File: config.mk
export PLATFORM = asap7
export DESIGN_NAME = ring_node_q
export DESIGN_NICKNAME = d
export VERILOG_FILES = /design/src/rtl/ring_node_q.sv
export SDC_FILE = /design/constraint.sdc
export NUM_CORES = 1
export LEC_CHECK = 0
export ABC_AREA = 1
export BUFFER_PORTS_ARGS = -buffer_cell BUFx2_ASAP7_75t_R
export CORE_ASPECT_RATIO = 1.25
export CORE_MARGIN = 1
export CORE_UTILIZATION = 51
export CORNER = BC
export CTS_CLUSTER_SIZE = 40
export DETAILED_ROUTE_END_ITERATION = 8
export PLACE_DENSITY = 0.77
export SETUP_SLACK_MARGIN = 30.0
export SLEW_MARGIN = 25
export SYNTH_ARGS = -nofsm -noshare
export SYNTH_HDL_FRONTEND = slang
export SYNTH_SLANG_ARGS = --single-unit
File: constraint.sdc
# times in ps, capacitances in fF
create_clock -name clk -period 505 [get_ports clk]
set_input_delay 75.75 -clock clk [delete_from_list [all_inputs] [get_ports clk]]
set_output_delay 75.75 -clock clk [all_outputs]
set_load 5 [all_outputs]
File: src/rtl/ring_node_q.sv
// ring_node_q
//   One node of the force-distribution ring. Transit packets are forwarded to
//   the next node, packets addressed to this node are ejected to the local
//   force cache, and packets from the local PE wait in a small queue until
//   an output slot is free. If the queue is held off by ring traffic for
//   too long, throttle_out asks the upstream neighbour to stop injecting.
//
//   Packet format: {dest_id[ID_W-1:0], payload[DATA_W-1:0]}
//
// Ports
//   clk, rst        clock, asynchronous active-high reset
//   pe_pkt_in       packet from the local PE; pe_pkt_valid qualifies it
//   pe_ready        queue can accept a packet this cycle (not full)
//   prev_pkt_in     packet from the upstream node; prev_pkt_valid qualifies it
//   throttle_in     downstream node is starving; hold off local injection
//   nxt_pkt_out     registered packet to the downstream node (+ nxt_pkt_valid)
//   fc_data_out     registered payload to the force cache (+ fc_data_valid)
//   throttle_out    registered: this node is starving
//   q_count         current queue occupancy, 0..FIFO_DEPTH
//   err_drop        one-cycle pulse after a PE packet with an invalid dest

module ring_node_q #(
   parameter int NUM_CELLS    = 8,
   parameter int HOME_CELL_ID = 0,
   parameter int DATA_W       = 96,
   parameter int FIFO_DEPTH   = 4,
   parameter int STARVE_LIMIT = 8,
   localparam int ID_W  = (NUM_CELLS > 1) ? $clog2(NUM_CELLS) : 1,
   localparam int PKT_W = ID_W + DATA_W,
   localparam int CNT_W = $clog2(FIFO_DEPTH) + 1
) (
   input  logic              clk,
   input  logic              rst,
   input  logic [PKT_W-1:0]  pe_pkt_in,
   input  logic              pe_pkt_valid,
   output logic              pe_ready,
   input  logic [PKT_W-1:0]  prev_pkt_in,
   input  logic              prev_pkt_valid,
   input  logic              throttle_in,
   output logic [PKT_W-1:0]  nxt_pkt_out,
   output logic              nxt_pkt_valid,
   output logic [DATA_W-1:0] fc_data_out,
   output logic              fc_data_valid,
   output logic              throttle_out,
   output logic [CNT_W-1:0]  q_count,
   output logic              err_drop
);

   localparam int PTR_W = (FIFO_DEPTH > 1) ? $clog2(FIFO_DEPTH) : 1;
   localparam int SC_W  = (STARVE_LIMIT > 0) ? $clog2(STARVE_LIMIT + 1) : 1;

   localparam logic [ID_W-1:0]  HOME_V  = ID_W'(HOME_CELL_ID);
   localparam logic [ID_W:0]    CELLS_V = (ID_W + 1)'(NUM_CELLS);
   localparam logic [CNT_W-1:0] DEPTH_V = CNT_W'(FIFO_DEPTH);
   localparam logic [SC_W:0]    LIM_V   = (SC_W + 1)'(STARVE_LIMIT);
   localparam bit               THR_EN  = (STARVE_LIMIT != 0);

   typedef enum logic [1:0] {
      S_IDLE   = 2'd0,
      S_WAIT   = 2'd1,
      S_STARVE = 2'd2
   } starve_state_t;

   // Injection queue
   logic [PKT_W-1:0] mem [FIFO_DEPTH];
   logic [PTR_W-1:0] wr_ptr;
   logic [PTR_W-1:0] rd_ptr;
   logic [CNT_W-1:0] count;

   logic             full;
   logic             empty;
   logic             push_req;
   logic             bad_dest;
   logic             push;
   logic             pop;

   // Ring / head decode
   logic [ID_W-1:0]  prev_dest;
   logic [ID_W-1:0]  pe_dest;
   logic [PKT_W-1:0] head;
   logic [ID_W-1:0]  head_dest;
   logic             head_home;
   logic             ring_eject;
   logic             ring_fwd;
   logic             port_free;
   logic             ring_blocked;

   // Starvation tracking
   starve_state_t    state;
   logic [SC_W-1:0]  starve_cnt;
   logic [SC_W:0]    cnt_inc;

   assign prev_dest  = prev_pkt_in[PKT_W-1:DATA_W];
   assign pe_dest    = pe_pkt_in[PKT_W-1:DATA_W];
   assign head       = mem[rd_ptr];
   assign head_dest  = head[PKT_W-1:DATA_W];
   assign head_home  = (head_dest == HOME_V);

   assign ring_eject = prev_pkt_valid && (prev_dest == HOME_V);
   assign ring_fwd   = prev_pkt_valid && (prev_dest != HOME_V);

   assign full       = (count == DEPTH_V);
   assign empty      = (count == '0);
   // No push-through: a full queue refuses even when it pops this cycle.
   assign pe_ready   = !full;
   assign q_count    = count;

   assign push_req   = pe_pkt_valid && pe_ready;
   assign bad_dest   = ({1'b0, pe_dest} >= CELLS_V);
   assign push       = push_req && !bad_dest;

   // A self-send competes with ring ejection for the force-cache port;
   // any other head competes with ring forwarding for the downstream slot.
   assign port_free    = head_home ? !ring_eject : !ring_fwd;
   assign pop          = !empty && !throttle_in && port_free;
   assign ring_blocked = !empty && !port_free;

   assign cnt_inc      = {1'b0, starve_cnt} + (SC_W + 1)'(1);

   // Queue storage: contents are don't-care while the pointers say empty.
   always_ff @(posedge clk) begin
      if (push) begin
         mem[wr_ptr] <= pe_pkt_in;
      end
   end

   // Queue pointers and occupancy
   always_ff @(posedge clk or posedge rst) begin
      if (rst) begin
         wr_ptr <= '0;
         rd_ptr <= '0;
         count  <= '0;
      end else begin
         if (push) begin
            wr_ptr <= wr_ptr + PTR_W'(1);
         end
         if (pop) begin
            rd_ptr <= rd_ptr + PTR_W'(1);
         end
         case ({push, pop})
            2'b10:   count <= count + CNT_W'(1);
            2'b01:   count <= count - CNT_W'(1);
            default: count <= count;
         endcase
      end
   end

   // Output registers: ring traffic first, queue head fills a free port.
   always_ff @(posedge clk or posedge rst) begin
      if (rst) begin
         nxt_pkt_out   <= '0;
         nxt_pkt_valid <= 1'b0;
         fc_data_out   <= '0;
         fc_data_valid <= 1'b0;
         err_drop      <= 1'b0;
      end else begin
         err_drop <= push_req && bad_dest;

         if (ring_fwd) begin
            nxt_pkt_out   <= prev_pkt_in;
            nxt_pkt_valid <= 1'b1;
         end else if (pop && !head_home) begin
            nxt_pkt_out   <= head;
            nxt_pkt_valid <= 1'b1;
         end else begin
            nxt_pkt_valid <= 1'b0;
         end

         if (ring_eject) begin
            fc_data_out   <= prev_pkt_in[DATA_W-1:0];
            fc_data_valid <= 1'b1;
         end else if (pop && head_home) begin
            fc_data_out   <= head[DATA_W-1:0];
            fc_data_valid <= 1'b1;
         end else begin
            fc_data_valid <= 1'b0;
         end
      end
   end

   // Starvation FSM. Only ring occupancy counts as starvation; being held
   // off by throttle_in alone leaves the count where it is.
   always_ff @(posedge clk or posedge rst) begin
      if (rst) begin
         state        <= S_IDLE;
         starve_cnt   <= '0;
         throttle_out <= 1'b0;
      end else if (!THR_EN) begin
         state        <= S_IDLE;
         starve_cnt   <= '0;
         throttle_out <= 1'b0;
      end else begin
         case (state)
            S_IDLE: begin
               if (ring_blocked) begin
                  if (LIM_V <= (SC_W + 1)'(1)) begin
                     state        <= S_STARVE;
                     throttle_out <= 1'b1;
                  end else begin
                     state      <= S_WAIT;
                     starve_cnt <= SC_W'(1);
                  end
               end
            end
            S_WAIT: begin
               if (pop || empty) begin
                  state      <= S_IDLE;
                  starve_cnt <= '0;
               end else if (ring_blocked) begin
                  if (cnt_inc >= LIM_V) begin
                     state        <= S_STARVE;
                     throttle_out <= 1'b1;
                  end else begin
                     starve_cnt <= cnt_inc[SC_W-1:0];
                  end
               end
            end
            S_STARVE: begin
               if (pop || empty) begin
                  state        <= S_IDLE;
                  starve_cnt   <= '0;
                  throttle_out <= 1'b0;
               end
            end
            default: begin
               state        <= S_IDLE;
               starve_cnt   <= '0;
               throttle_out <= 1'b0;
            end
         endcase
      end
   end

endmodule

==> results of run 1 <==
==> power groups by stage <==
stage	Combinational, mW	Clock [mW]	Sequential [mW]
2_1_floorplan	4.95	0	4.00
3_3_place_gp	5.63	0	4.07
3_5_place_dp	5.67	0	4.07
4_1_cts	5.69	1.32	4.02
5_1_grt	5.94	1.36	4.07
6_report	5.68	1.30	4.02
==> cells in the final DEF, fill, tap and decap left out, types with 2 or more instances in the layout <==
cell type,synthesis,routed
AND2x2,101,101
AO21x1,977,976
AOI21x1,6,6
BUFx12,0,3
BUFx16f,0,30
BUFx2,229,407
BUFx3,8,21
BUFx4f,0,2
BUFx5,0,4
BUFx6f,1,26
BUFx8,0,3
DFFASRHQNx1,211,211
DFFHQNx1,396,396
INVx1,221,218
INVx2,2,2
INVx3,1,11
INVx4,1,4
NAND2x1,208,208
NAND3x1,5,5
NOR2x1,611,610
NOR2x2,4,5
NOR3x1,2,2
OA21x2,201,201
OAI21x1,20,20
OAI22x1,2,2
OR3x4,0,2
OR4x1,2,2
TIEHIx1,1,211
XOR2x2,6,6
==> metal layers <==
layer | share of wire | wire length (um) | global-route usage
M5 | 0.042 | 371 | 0.02755
M4 | 0.10 | 920 | 0.02798
M2 | 0.38 | 3304 | 0.2538
M7 | 0 | 0 | 0
M3 | 0.48 | 4200 | 0.2268
M6 | 0 | 0 | 0
==> final cells by class <==
class                           count  area [um^2]  share of cell area
Multi-Input combinational cell   2152        193.7              0.4160
Tie cell                          212        9.273             0.01991
Tap cell                          296        8.631             0.01853
Clock buffer                       44        11.56             0.02483
Inverter                          225        10.07             0.02163
Timing Repair Buffer              453        35.72             0.07671
Sequential cell                   607        195.5              0.4197
Clock inverter                     12        1.239            0.002661
==> worst max-delay path, cell delays in order, from the launching register on <==
cell and delay, ps:
DFFASRHQNx1 54, BUFx6f 46, OAI21x1 40, NOR2x2 14
NOR2x2 11, NOR2x2 12, NAND2x1 17, AO21x2 55
BUFx6f 40, NOR2x1 15, AO21x1 18
==> synthesized netlist by cell type <==
cell type,n
NAND3x1,5
INVx1,221
AO22x1,1
OR3x1,2
BUFx6f,1
OAI22x1,2
INVx4,1
XOR2x2,6
NOR2x1,611
NOR3x1,2
BUFx3,8
OA21x2,201
INVx3,1
INVx2,2
DFFASRHQNx1,211
BUFx2,229
AND3x1,2
AND2x2,101
TIELOx1,1
AOI21x1,6
DFFHQNx1,396
NAND2x1,208
XNOR2x2,1
OAI21x1,20
BUFx12f,1
OR4x1,2
NOR2x2,4
AO21x1,977
NAND2x2,1
TIEHIx1,1
==> path summary, 6_finish.rpt <==
| kind | slack (ps) | end | cells after the start | from |
|---|---|---|---|---|
| max | 125 | nxt_pkt_out[18]$_DFFE_PP0P_ | 10 | rd_ptr[1]$_DFFE_PP0P_ |
| min | 10 | mem[2][92]$_DFFE_PP_ | 2 | pe_pkt_in[92] |
| max reg2reg | 125 | nxt_pkt_out[18]$_DFFE_PP0P_ | 10 | rd_ptr[1]$_DFFE_PP0P_ |
| min reg2reg | 44 | mem[3][95]$_DFFE_PP_ | 2 | mem[3][95]$_DFFE_PP_ |
| max in group asynchronous | 369 | nxt_pkt_out[2]$_DFFE_PP0P_ | 3 | rst |
| min in group asynchronous | 33 | fc_data_out[46]$_DFFE_PP0P_ | 2 | rst |
==> kinds of logic (layout without fill, tap and decap cells) <==
group,count (synthesis),after routing,share of synthesized area
buffers and inverters,464,734,0.06658
XOR/XNOR,7,7,0.002694
AND/OR/NAND/NOR,938,938,0.1989
flip-flops,607,607,0.4690
other,2,212,0.0002099
AO/OA/AOI/OAI,1207,1207,0.2626
==> state kept, by name, summed over array words and instances (netlist names) <==
signal / count
rd_ptr: 2
starve_cnt: 4
fc_data_out: 96
state: 2
nxt_pkt_valid: 1
nxt_pkt_out: 99
wr_ptr: 2
throttle_out: 1
q_count: 3
mem: 396
fc_data_valid: 1
==> stage by stage <==
stage / std cells / cell area (um^2) / hold slack, ps / setup slack, ps
detailed placement: 3943 / 452.2 / 43.99 / 138.7
finish: 4001 / 465.7 / 9.606 / 125.3
global placement: 3943 / 452.2 / 43.88 / 145.1
floorplan: 3435 / 425.9 / 43.30 / 234.0
global route: 4001 / 465.7 / 4.933 / 109.1
CTS: 3999 / 465.0 / 4.532 / 132.0
==> impl_metrics.csv, run 1 <==
group,metric,value,unit
sta,period_share,0.7518,
route,vias,28530,
clocking,cts_tree,"done",
route,drt_wl_total,8797,um
route,drtPass1Iterations,6,
setup_path,start_kind,"flop",
die,core,812.0,um^2
clocking,clockBufferDepth,3,
clocking,cts.sinks,607,
clocking,htreeDepth,1,
status,status,"complete, no violations",
sta,clock_skew,9.134,ps
die,die-width,27.57,um
cells_and_area,drive_above_1_share,0.2254,
route,drt_iter0_drc,753,
clocking,root_buffer,"BUFx8",
logic_synthesis,syn-cell-area,416.7,um^2
die,die_h,33.96,um
setup_path,arrival,450,ps
power_and_ir_drop,combPwrFrac,0.516,
clocking,cts-resized-gates,0,
sta,slew_headroom,0.3471,
route,antenna_left,0,
clocking,cts_inserted_buffers,30,
sta,tightest_slew,208.9,ps
worst_hold_path,hp-class,"in -> reg",
logic_synthesis,synth_top_area_cell,"DFFHQNx1",
logic_synthesis,synth_top_area_share,0.2771,
power_and_ir_drop,p_int,6.827,mW
power_and_ir_drop,switching_share,0.3799,
logic_synthesis,yosysUniqueCellTypes,30,
power_and_ir_drop,p_leak,244.9,nW
logic_synthesis,synth_area_leaders,"DFFHQNx1 28%, AO21x1 21%, DFFASRHQNx1 19%",
sta,setup_viol,0,
global_route,grt_usage,0.1097,
power_and_ir_drop,switchingPower,4.182,mW
sta,rsz0062_at_grt,"false",
route,remaining_drc_errors,0,
placement,dp_hpwl,5872,um
logic_synthesis,syn_inst,3225,
logic_synthesis,syn-mean-instance-area,0.1292,um^2
power_and_ir_drop,pwr-share-seq,0.365,
cells_and_area,antenna_cells,0,
sta,fmax,2634,MHz
logic_synthesis,yosysSeqAreaShare,0.4690,
route,wl_per_cell,2.199,um
cells_and_area,finalNetCount,3884,
die,die-area,936.1,um^2
sta,slew_viol_final,0,
clocking,clk_latency,79,ps
setup_path,path_class,"reg -> reg",
placement,port_buffers,404,
power_and_ir_drop,power,11.01,mW
setup_path,path_max_fanout,127,
global_route,grt_pass1_wl,13540,um
power_and_ir_drop,peakVddDrop,7.179,mV
sta,hold_viol,0,
global_route,overflow,0,
power_and_ir_drop,clkPwrFrac,0.118,
logic_synthesis,ys_ff_latch,607,
cells_and_area,finalCoreUtilization,0.5735,
placement,gp_congestion,0.5581,
power_and_ir_drop,p_per_area,23640,nW/um^2
clocking,cts_setup_buffers,0,
clocking,clk_pin_slew,17,ps
global_route,grt_pass1_vias,25980,
run,drv_cap,0,
cells_and_area,nFillCells,4276,
cells_and_area,areaGrowthSynthToFinish,11.74,%
die,start_util,0.5132,
die,ioPinCount,406,
route,vias_per_cell,7.131,
global_route,grt_max_degree,128,
sta,post-route-min-period,379.7,ps
sta,tns,0,ps
setup_path,required,576,ps
setup_path,crit_path_end_kind,"flop",
logic_synthesis,yosys_warnings,1,
clocking,cts-hold-fix-buffers,0,
die,row_count,118,
Note: power is estimated with default switching activity, not from simulation.
==> run 2, diff against run 1 <==
ABC_AREA = 0   (was 1)
clock period = 380 ps   (was 505 ps; I/O delays follow)
==> run 2 against run 1 <==
  * Wire length is 7.2% higher
  * Fmax grew 7.5%
  * Flip-flop and latch count unchanged
  * Clock skew decreased by 0.46 ps
  * Synthesized cell count is 2.6% higher
  * Area after synthesis up 0.47%
  * Critical path type unchanged
  * Critical endpoint is now nxt_pkt_out[46]$_DFFE_PP0P_
==> impl_metrics.csv, run 2 <==
group,metric,value,unit
logic_synthesis,synth_top_area_share,0.2758,
clocking,clockBufferDepth,3,
cells_and_area,finalNetCount,4105,
clocking,clk_pin_slew,24,ps
setup_path,required,448,ps
route,antenna_left,0,
logic_synthesis,synth_area_leaders,"DFFHQNx1 28%, DFFASRHQNx1 19%, AO21x1 16%",
sta,period_share,0.9293,
route,drt_wl_total,9432,um
global_route,grt_pass1_wl,14330,um
route,vias,29970,
logic_synthesis,synth_ff_type,"DFFHQNx1",
logic_synthesis,yosysMostFrequentCell,"AO21x1",
logic_synthesis,syn-cell-area,418.7,um^2
route,wl_per_cell,2.235,um
logic_synthesis,ys_ff_latch,607,
sta,slew_viol_final,0,
logic_synthesis,synth_comb_area_leader,"compound AO/OA/AOI/OAI gates",
setup_path,crit_slowest_cell,"OA211x2",
sta,rsz0062_at_grt,"false",
logic_synthesis,yosysUniqueCellTypes,29,
sta,fmax,2832,MHz
cells_and_area,top_regs,"mem: 396 flops, nxt_pkt_out: 99 flops, fc_data_out: 96 flops",
setup_path,path_class,"reg -> reg",
sta,clock_skew,8.671,ps
die,row_count,118,
cells_and_area,areaGrowthSynthToFinish,14.32,%
run,drv_cap,0,
die,die-width,27.63,um
logic_synthesis,synthArstFlopShare,0.3476,
global_route,overflow,0,
cells_and_area,finalCoreUtilization,0.5869,
logic_synthesis,synth-compound-area-share,0.2486,
status,status,"complete, no violations",
logic_synthesis,synth_common_cells,"787 x AO21x1, 596 x NOR2x1, 411 x INVx1",
clocking,cts_tree,"done",
die,ioPinCount,406,
logic_synthesis,syn-mean-instance-area,0.1265,um^2
die,core,815.5,um^2
cells_and_area,final_common_cell,"AO21x1",
global_route,grt_max_degree,125,
die,die_h,34.03,um
worst_hold_path,hp-class,"in -> reg",
cells_and_area,largest_register_ffs,396,
power_and_ir_drop,p_leak,256.3,nW
route,remaining_drc_errors,0,
logic_synthesis,synth_xor_area_frac,0.003064,
cells_and_area,largest_register,"mem",
logic_synthesis,yosys.area_share.adder,0,
cells_and_area,mostFrequentLayoutCells,"786 x AO21x1, 595 x NOR2x1, 525 x BUFx2",
clocking,clk_latency,79,ps
logic_synthesis,synth_top_area_cell,"DFFHQNx1",
cells_and_area,drive_above_1_share,0.2772,
sta,post-route-min-period,353.1,ps
clocking,root_buffer,"BUFx8",
placement,gp_congestion,0.5654,
setup_path,worst-r2r-setup-slack,27,ps
logic_synthesis,syn_inst,3309,
power_and_ir_drop,p_per_area,30700,nW/um^2
sta,tns,0,ps
logic_synthesis,yosysSeqAreaShare,0.4668,
clocking,cts.sinks,607,
route,drt_iter0_drc,693,
sta,tightest_slew,188.1,ps
global_route,grt_usage,0.1168,
global_route,grt_pass1_vias,26800,
sta,slew_headroom,0.4121,
placement,dp_hpwl,6243,um
route,vias_per_cell,7.099,
power_and_ir_drop,peakVddDrop,10.18,mV
placement,port_buffers,404,
setup_path,arrival,421,ps
sta,hold_viol,0,
setup_path,start_kind,"flop",
setup_path,cpPeakStageDelay,51,ps
logic_synthesis,yosys_warnings,1,
die,die-area,940.3,um^2
cells_and_area,antenna_cells,0,
sta,setup_viol,0,
route,drtPass1Iterations,4,
cells_and_area,nFillCells,4344,
logic_synthesis,yosys.area_share.simple,0.1946,
die,start_util,0.5134,
clocking,htreeDepth,1,
setup_path,crit_path_end_kind,"flop",
setup_path,path_max_fanout,70,
setup_path,cp_cell_sequence,"BUFx2 -> BUFx3 -> BUFx6f -> BUFx16f -> OA211x2 -> AO21x1 -> OR2x2 -> OA211x2 -> AO21x1",
sta,fin_hold_ws,4.229,ps
clocking,cts_inserted_buffers,29,
==> run 2: repair_timing <==
action,in CTS,in global routing
endpoints found under the setup margin,0,60
hold buffers,113,6
setup buffers,0,3
endpoints found under the hold margin,421,14
gates resized for setup,0,1
==> run 2: logic make-up after synthesis <==
family | count (synthesis)
AND/OR/NAND/NOR | 929
other | 2
XOR/XNOR | 8
buffers and inverters | 662
flip-flops | 607
AO/OA/AOI/OAI | 1101
==> run 2: final timing paths <==
check,from,to,depth (start not counted)
setup / recovery,rd_ptr[0]$_DFFE_PP0P_,nxt_pkt_out[46]$_DFFE_PP0P_,9
hold / removal,pe_pkt_in[79],mem[1][79]$_DFFE_PP_,3
setup reg to reg,rd_ptr[0]$_DFFE_PP0P_,nxt_pkt_out[46]$_DFFE_PP0P_,9
hold reg to reg,starve_cnt[2]$_DFFE_PP0P_,starve_cnt[2]$_DFFE_PP0P_,1
max in group asynchronous,rst,fc_data_out[80]$_DFFE_PP0P_,5
min in group asynchronous,rst,nxt_pkt_out[38]$_DFFE_PP0P_,4
==> run 2: routing by layer <==
layer,routed length [um],vias up,share of wire,GRT usage
M1,-,11700,-,-
M2,3404,16070,0.36,0.2789
M3,4582,1927,0.49,0.2453
M4,1133,276,0.12,0.02154
M5,312,0,0.033,0.02353
M6,0,0,0,0
M7,0,-,0,0
==> run 2: through the flow <==
step / cell area, um^2 / total power, mW / setup WS, ps / instances
after floorplan: 427.9 / 11.91 / 106.0 / 3519
after global placement: 456.5 / 12.98 / 42.25 / 4042
after detailed placement: 456.5 / 13.04 / 39.46 / 4042
after CTS: 477.0 / 14.70 / 32.07 / 4209
after global routing: 478.6 / 15.16 / 31.06 / 4221
final: 478.6 / 14.69 / 26.85 / 4221
==> run 2: report_power, final <==
part	internal (mW)	leakage, nW	switching (mW)
Sequential	4.54	85.9	0.856
Combinational	3.81	159	3.82
Clock	0.793	11.5	0.876
==> run 2: layout make-up <==
cell class	count	area, um^2	area share
multi-input cells	2038	187.5	0.3916
clock buffers	37	10.19	0.02129
inverters	412	18.12	0.03786
repair buffers	602	47.41	0.09906
clock inverters	17	2.100	0.004386
flip-flops and latches	607	195.5	0.4084
well taps	296	8.631	0.01803
tie cells	212	9.273	0.01937
==> run 2: critical path: cells and delay by family (launching register included) <==
kind | cells | cell delay (ps)
AND/OR/NAND/NOR | 1 | 18
flip-flops | 1 | 49
AO/OA/AOI/OAI | 4 | 114
buffers and inverters | 4 | 93
==> run 3, diff against run 2 <==
HOLD_SLACK_MARGIN = 10.0   (was unset)
==> run 3 against run 2 <==
  * Cell count grew 4.3%
  * Clock skew grew 0.67 ps
  * Total power grew 0.39%
  * Sequential power is essentially flat
  * Register-to-register slack gained 10 ps
  * Global-route usage grew 0.21 points
  * Design area grew 2.7%
  * Sequential share of layout area shrank 1.1 points
  * Clock-buffer cell count is the same
  * Wire length grew 1.8%
  * Setup slack gained 10 ps
  * Non-clock buffer count grew 182
  * Critical endpoint is now nxt_pkt_out[39]$_DFFE_PP0P_
  * Largest cell class unchanged
  * Largest power group unchanged
==> impl_metrics.csv, run 3 (synthesis results as in run 2) <==
group,metric,value,unit
cells_and_area,drive_above_1_share,0.3092,
placement,port_buffers,404,
run,drv_cap,0,
sta,period_share,0.9018,
die,die-area,940.3,um^2
sta,slew_viol_final,0,
setup_path,critical_path_depth,9,
setup_path,path_max_fanout,70,
setup_path,crit_buf_inv,4,
setup_path,r2r-end,"nxt_pkt_out[39]$_DFFE_PP0P_",
clocking,cts_inserted_buffers,29,
sta,clock_skew,9.345,ps
global_route,overflow,0,
sta,slew_headroom,0.3729,
placement,dp_hpwl,6243,um
cells_and_area,top_regs,"mem: 396 flops, nxt_pkt_out: 99 flops, fc_data_out: 96 flops",
power_and_ir_drop,switching_share,0.3780,
global_route,grt_pass1_vias,27790,
worst_hold_path,hp-class,"in -> reg",
power_and_ir_drop,clkPwrFrac,0.113,
cells_and_area,final_common_cell,"AO21x1",
global_route,grt_max_degree,125,
sta,tns,0,ps
power_and_ir_drop,p_per_area,30000,nW/um^2
power_and_ir_drop,switchingPower,5.576,mW
worst_hold_path,min-delay-start,"pe_pkt_in[87]",
worst_hold_path,hold-path-cell-count,4,
cells_and_area,mostFrequentLayoutCells,"786 x AO21x1, 708 x BUFx2, 595 x NOR2x1",
cells_and_area,largest_register,"mem",
global_route,grt_pass1_wl,14630,um
sta,post-route-min-period,342.7,ps
setup_path,start_kind,"flop",
setup_path,required,449,ps
power_and_ir_drop,p_int,9.174,mW
status,status,"complete, no violations",
setup_path,path_class,"reg -> reg",
setup_path,worst-r2r-setup-slack,37,ps
sta,setup_viol,0,
route,antenna_left,0,
placement,gp_congestion,0.5654,
die,row_count,118,
setup_path,crit_path_end_kind,"flop",
route,vias,30990,
sta,rsz0062_at_grt,"false",
clocking,root_buffer,"BUFx8",
route,remaining_drc_errors,0,
clocking,htreeDepth,1,
die,die-width,27.63,um
global_route,grt_usage,0.1189,
power_and_ir_drop,pwr-share-seq,0.366,
power_and_ir_drop,power,14.75,mW
die,ioPinCount,406,
die,die_h,34.03,um
setup_path,crit_slowest_cell,"OA211x2",
setup_path,timing.rr.start,"rd_ptr[0]$_DFFE_PP0P_",
clocking,cts.sinks,607,
setup_path,arrival,411,ps
power_and_ir_drop,combPwrFrac,0.521,
sta,fmax,2918,MHz
cells_and_area,antenna_cells,0,
setup_path,cp_cell_sequence,"BUFx2 -> BUFx3 -> BUFx6f -> BUFx16f -> OA211x2 -> AO21x1 -> OR2x2 -> OA211x2 -> AO21x1",
setup_path,cpLargestDelayFamily,"compound AO/OA/AOI/OAI gates",
sta,tightest_slew,200.7,ps
sta,hold_viol,0,
setup_path,cpPeakStageDelay,49,ps
clocking,clockBufferDepth,3,
clocking,clk_pin_slew,18,ps
route,wl_per_cell,2.181,um
cells_and_area,areaGrowthSynthToFinish,17.43,%
clocking,clk_latency,80,ps
die,core,815.5,um^2
clocking,cts_tree,"done",
route,drt_iter0_drc,676,
power_and_ir_drop,p_leak,263.9,nW
worst_hold_path,min_to,"mem[0][87]$_DFFE_PP_",
route,vias_per_cell,7.039,
cells_and_area,largest_register_ffs,396,
cells_and_area,finalNetCount,4287,
power_and_ir_drop,peakVddDrop,9.512,mV
route,drtPass1Iterations,4,
die,start_util,0.5134,
route,drt_wl_total,9603,um
setup_path,worst-r2r-cell-count,9,
## run 3: changes by cell type in the layout (fill, tap and decap cells not counted)
cell     before  now
BUFx2       525  708
BUFx16f      29   28
## run 3: cell type report
type | count | area [um^2]
timing repair buffer | 784 | 60.43
tap | 296 | 8.631
clock buffer | 37 | 10.19
sequential | 607 | 195.5
multi-input combinational | 2038 | 187.5
clock inverter | 17 | 2.100
tie | 212 | 9.273
fill | 4272 | 323.8
inverter | 412 | 18.12
## run 3: layer usage
layer	track usage	wire (um)	up-vias
M2	0.2810	3450	16640
M6	0	0	0
M4	0.02097	1096	272
M5	0.02231	297	0
M7	0	0	-
M1	-	-	12060
M3	0.2541	4759	2023
## run 3: worst min-delay path, delay by kind of cell
kind,cells,cell delay (ps)
AOI/OAI and AO/OA,1,15
buffers and inverters,3,37
## run 3: power groups by stage
| stage | sequential (mW) | clock [mW] | combinational, mW |
|---|---|---|---|
| CTS | 5.40 | 1.68 | 7.66 |
| finish | 5.39 | 1.67 | 7.69 |
| floorplan | 5.40 | 0 | 6.51 |
| detailed placement | 5.48 | 0 | 7.56 |
| global placement | 5.47 | 0 | 7.51 |
| global route | 5.46 | 1.74 | 8.01 |
## run 3: repair_timing
action / 4_1_cts / 5_1_grt
hold buffers: 301 / 1
resized for setup: 0 / 1
endpoints found under the hold margin: 521 / 1
endpoints found under the setup margin: 0 / 62
setup buffers: 0 / 3
## run 3: how the worst max path moves through the flow
stage	start	endpoint	slack, ps
after floorplan	rd_ptr[0]$_DFFE_PP0P_	nxt_pkt_out[96]$_DFFE_PP0P_	106
after global placement	rd_ptr[0]$_DFFE_PP0P_	nxt_pkt_out[4]$_DFFE_PP0P_	42
after detailed placement	rd_ptr[0]$_DFFE_PP0P_	nxt_pkt_out[4]$_DFFE_PP0P_	39
after CTS	rd_ptr[0]$_DFFE_PP0P_	nxt_pkt_out[3]$_DFFE_PP0P_	32
after global routing	rd_ptr[1]$_DFFE_PP0P_	nxt_pkt_out[0]$_DFFE_PP0P_	31
final	rd_ptr[0]$_DFFE_PP0P_	nxt_pkt_out[39]$_DFFE_PP0P_	37
## run 3: stage by stage
| stage | instances | setup slack, ps | hold WS (ps) | area, um^2 | util |
|---|---|---|---|---|---|
| floorplan | 3519 | 106.0 | 37.97 | 427.9 | - |
| global placement | 4042 | 42.25 | 39.34 | 456.5 | 0.5597 |
| detailed placement | 4042 | 39.46 | 40.22 | 456.5 | 0.5597 |
| CTS | 4397 | 32.07 | 10.65 | 490.7 | 0.6017 |
| global route | 4403 | 31.01 | 10.46 | 491.7 | 0.6029 |
| finish | 4403 | 37.32 | 15.08 | 491.7 | 0.6029 |
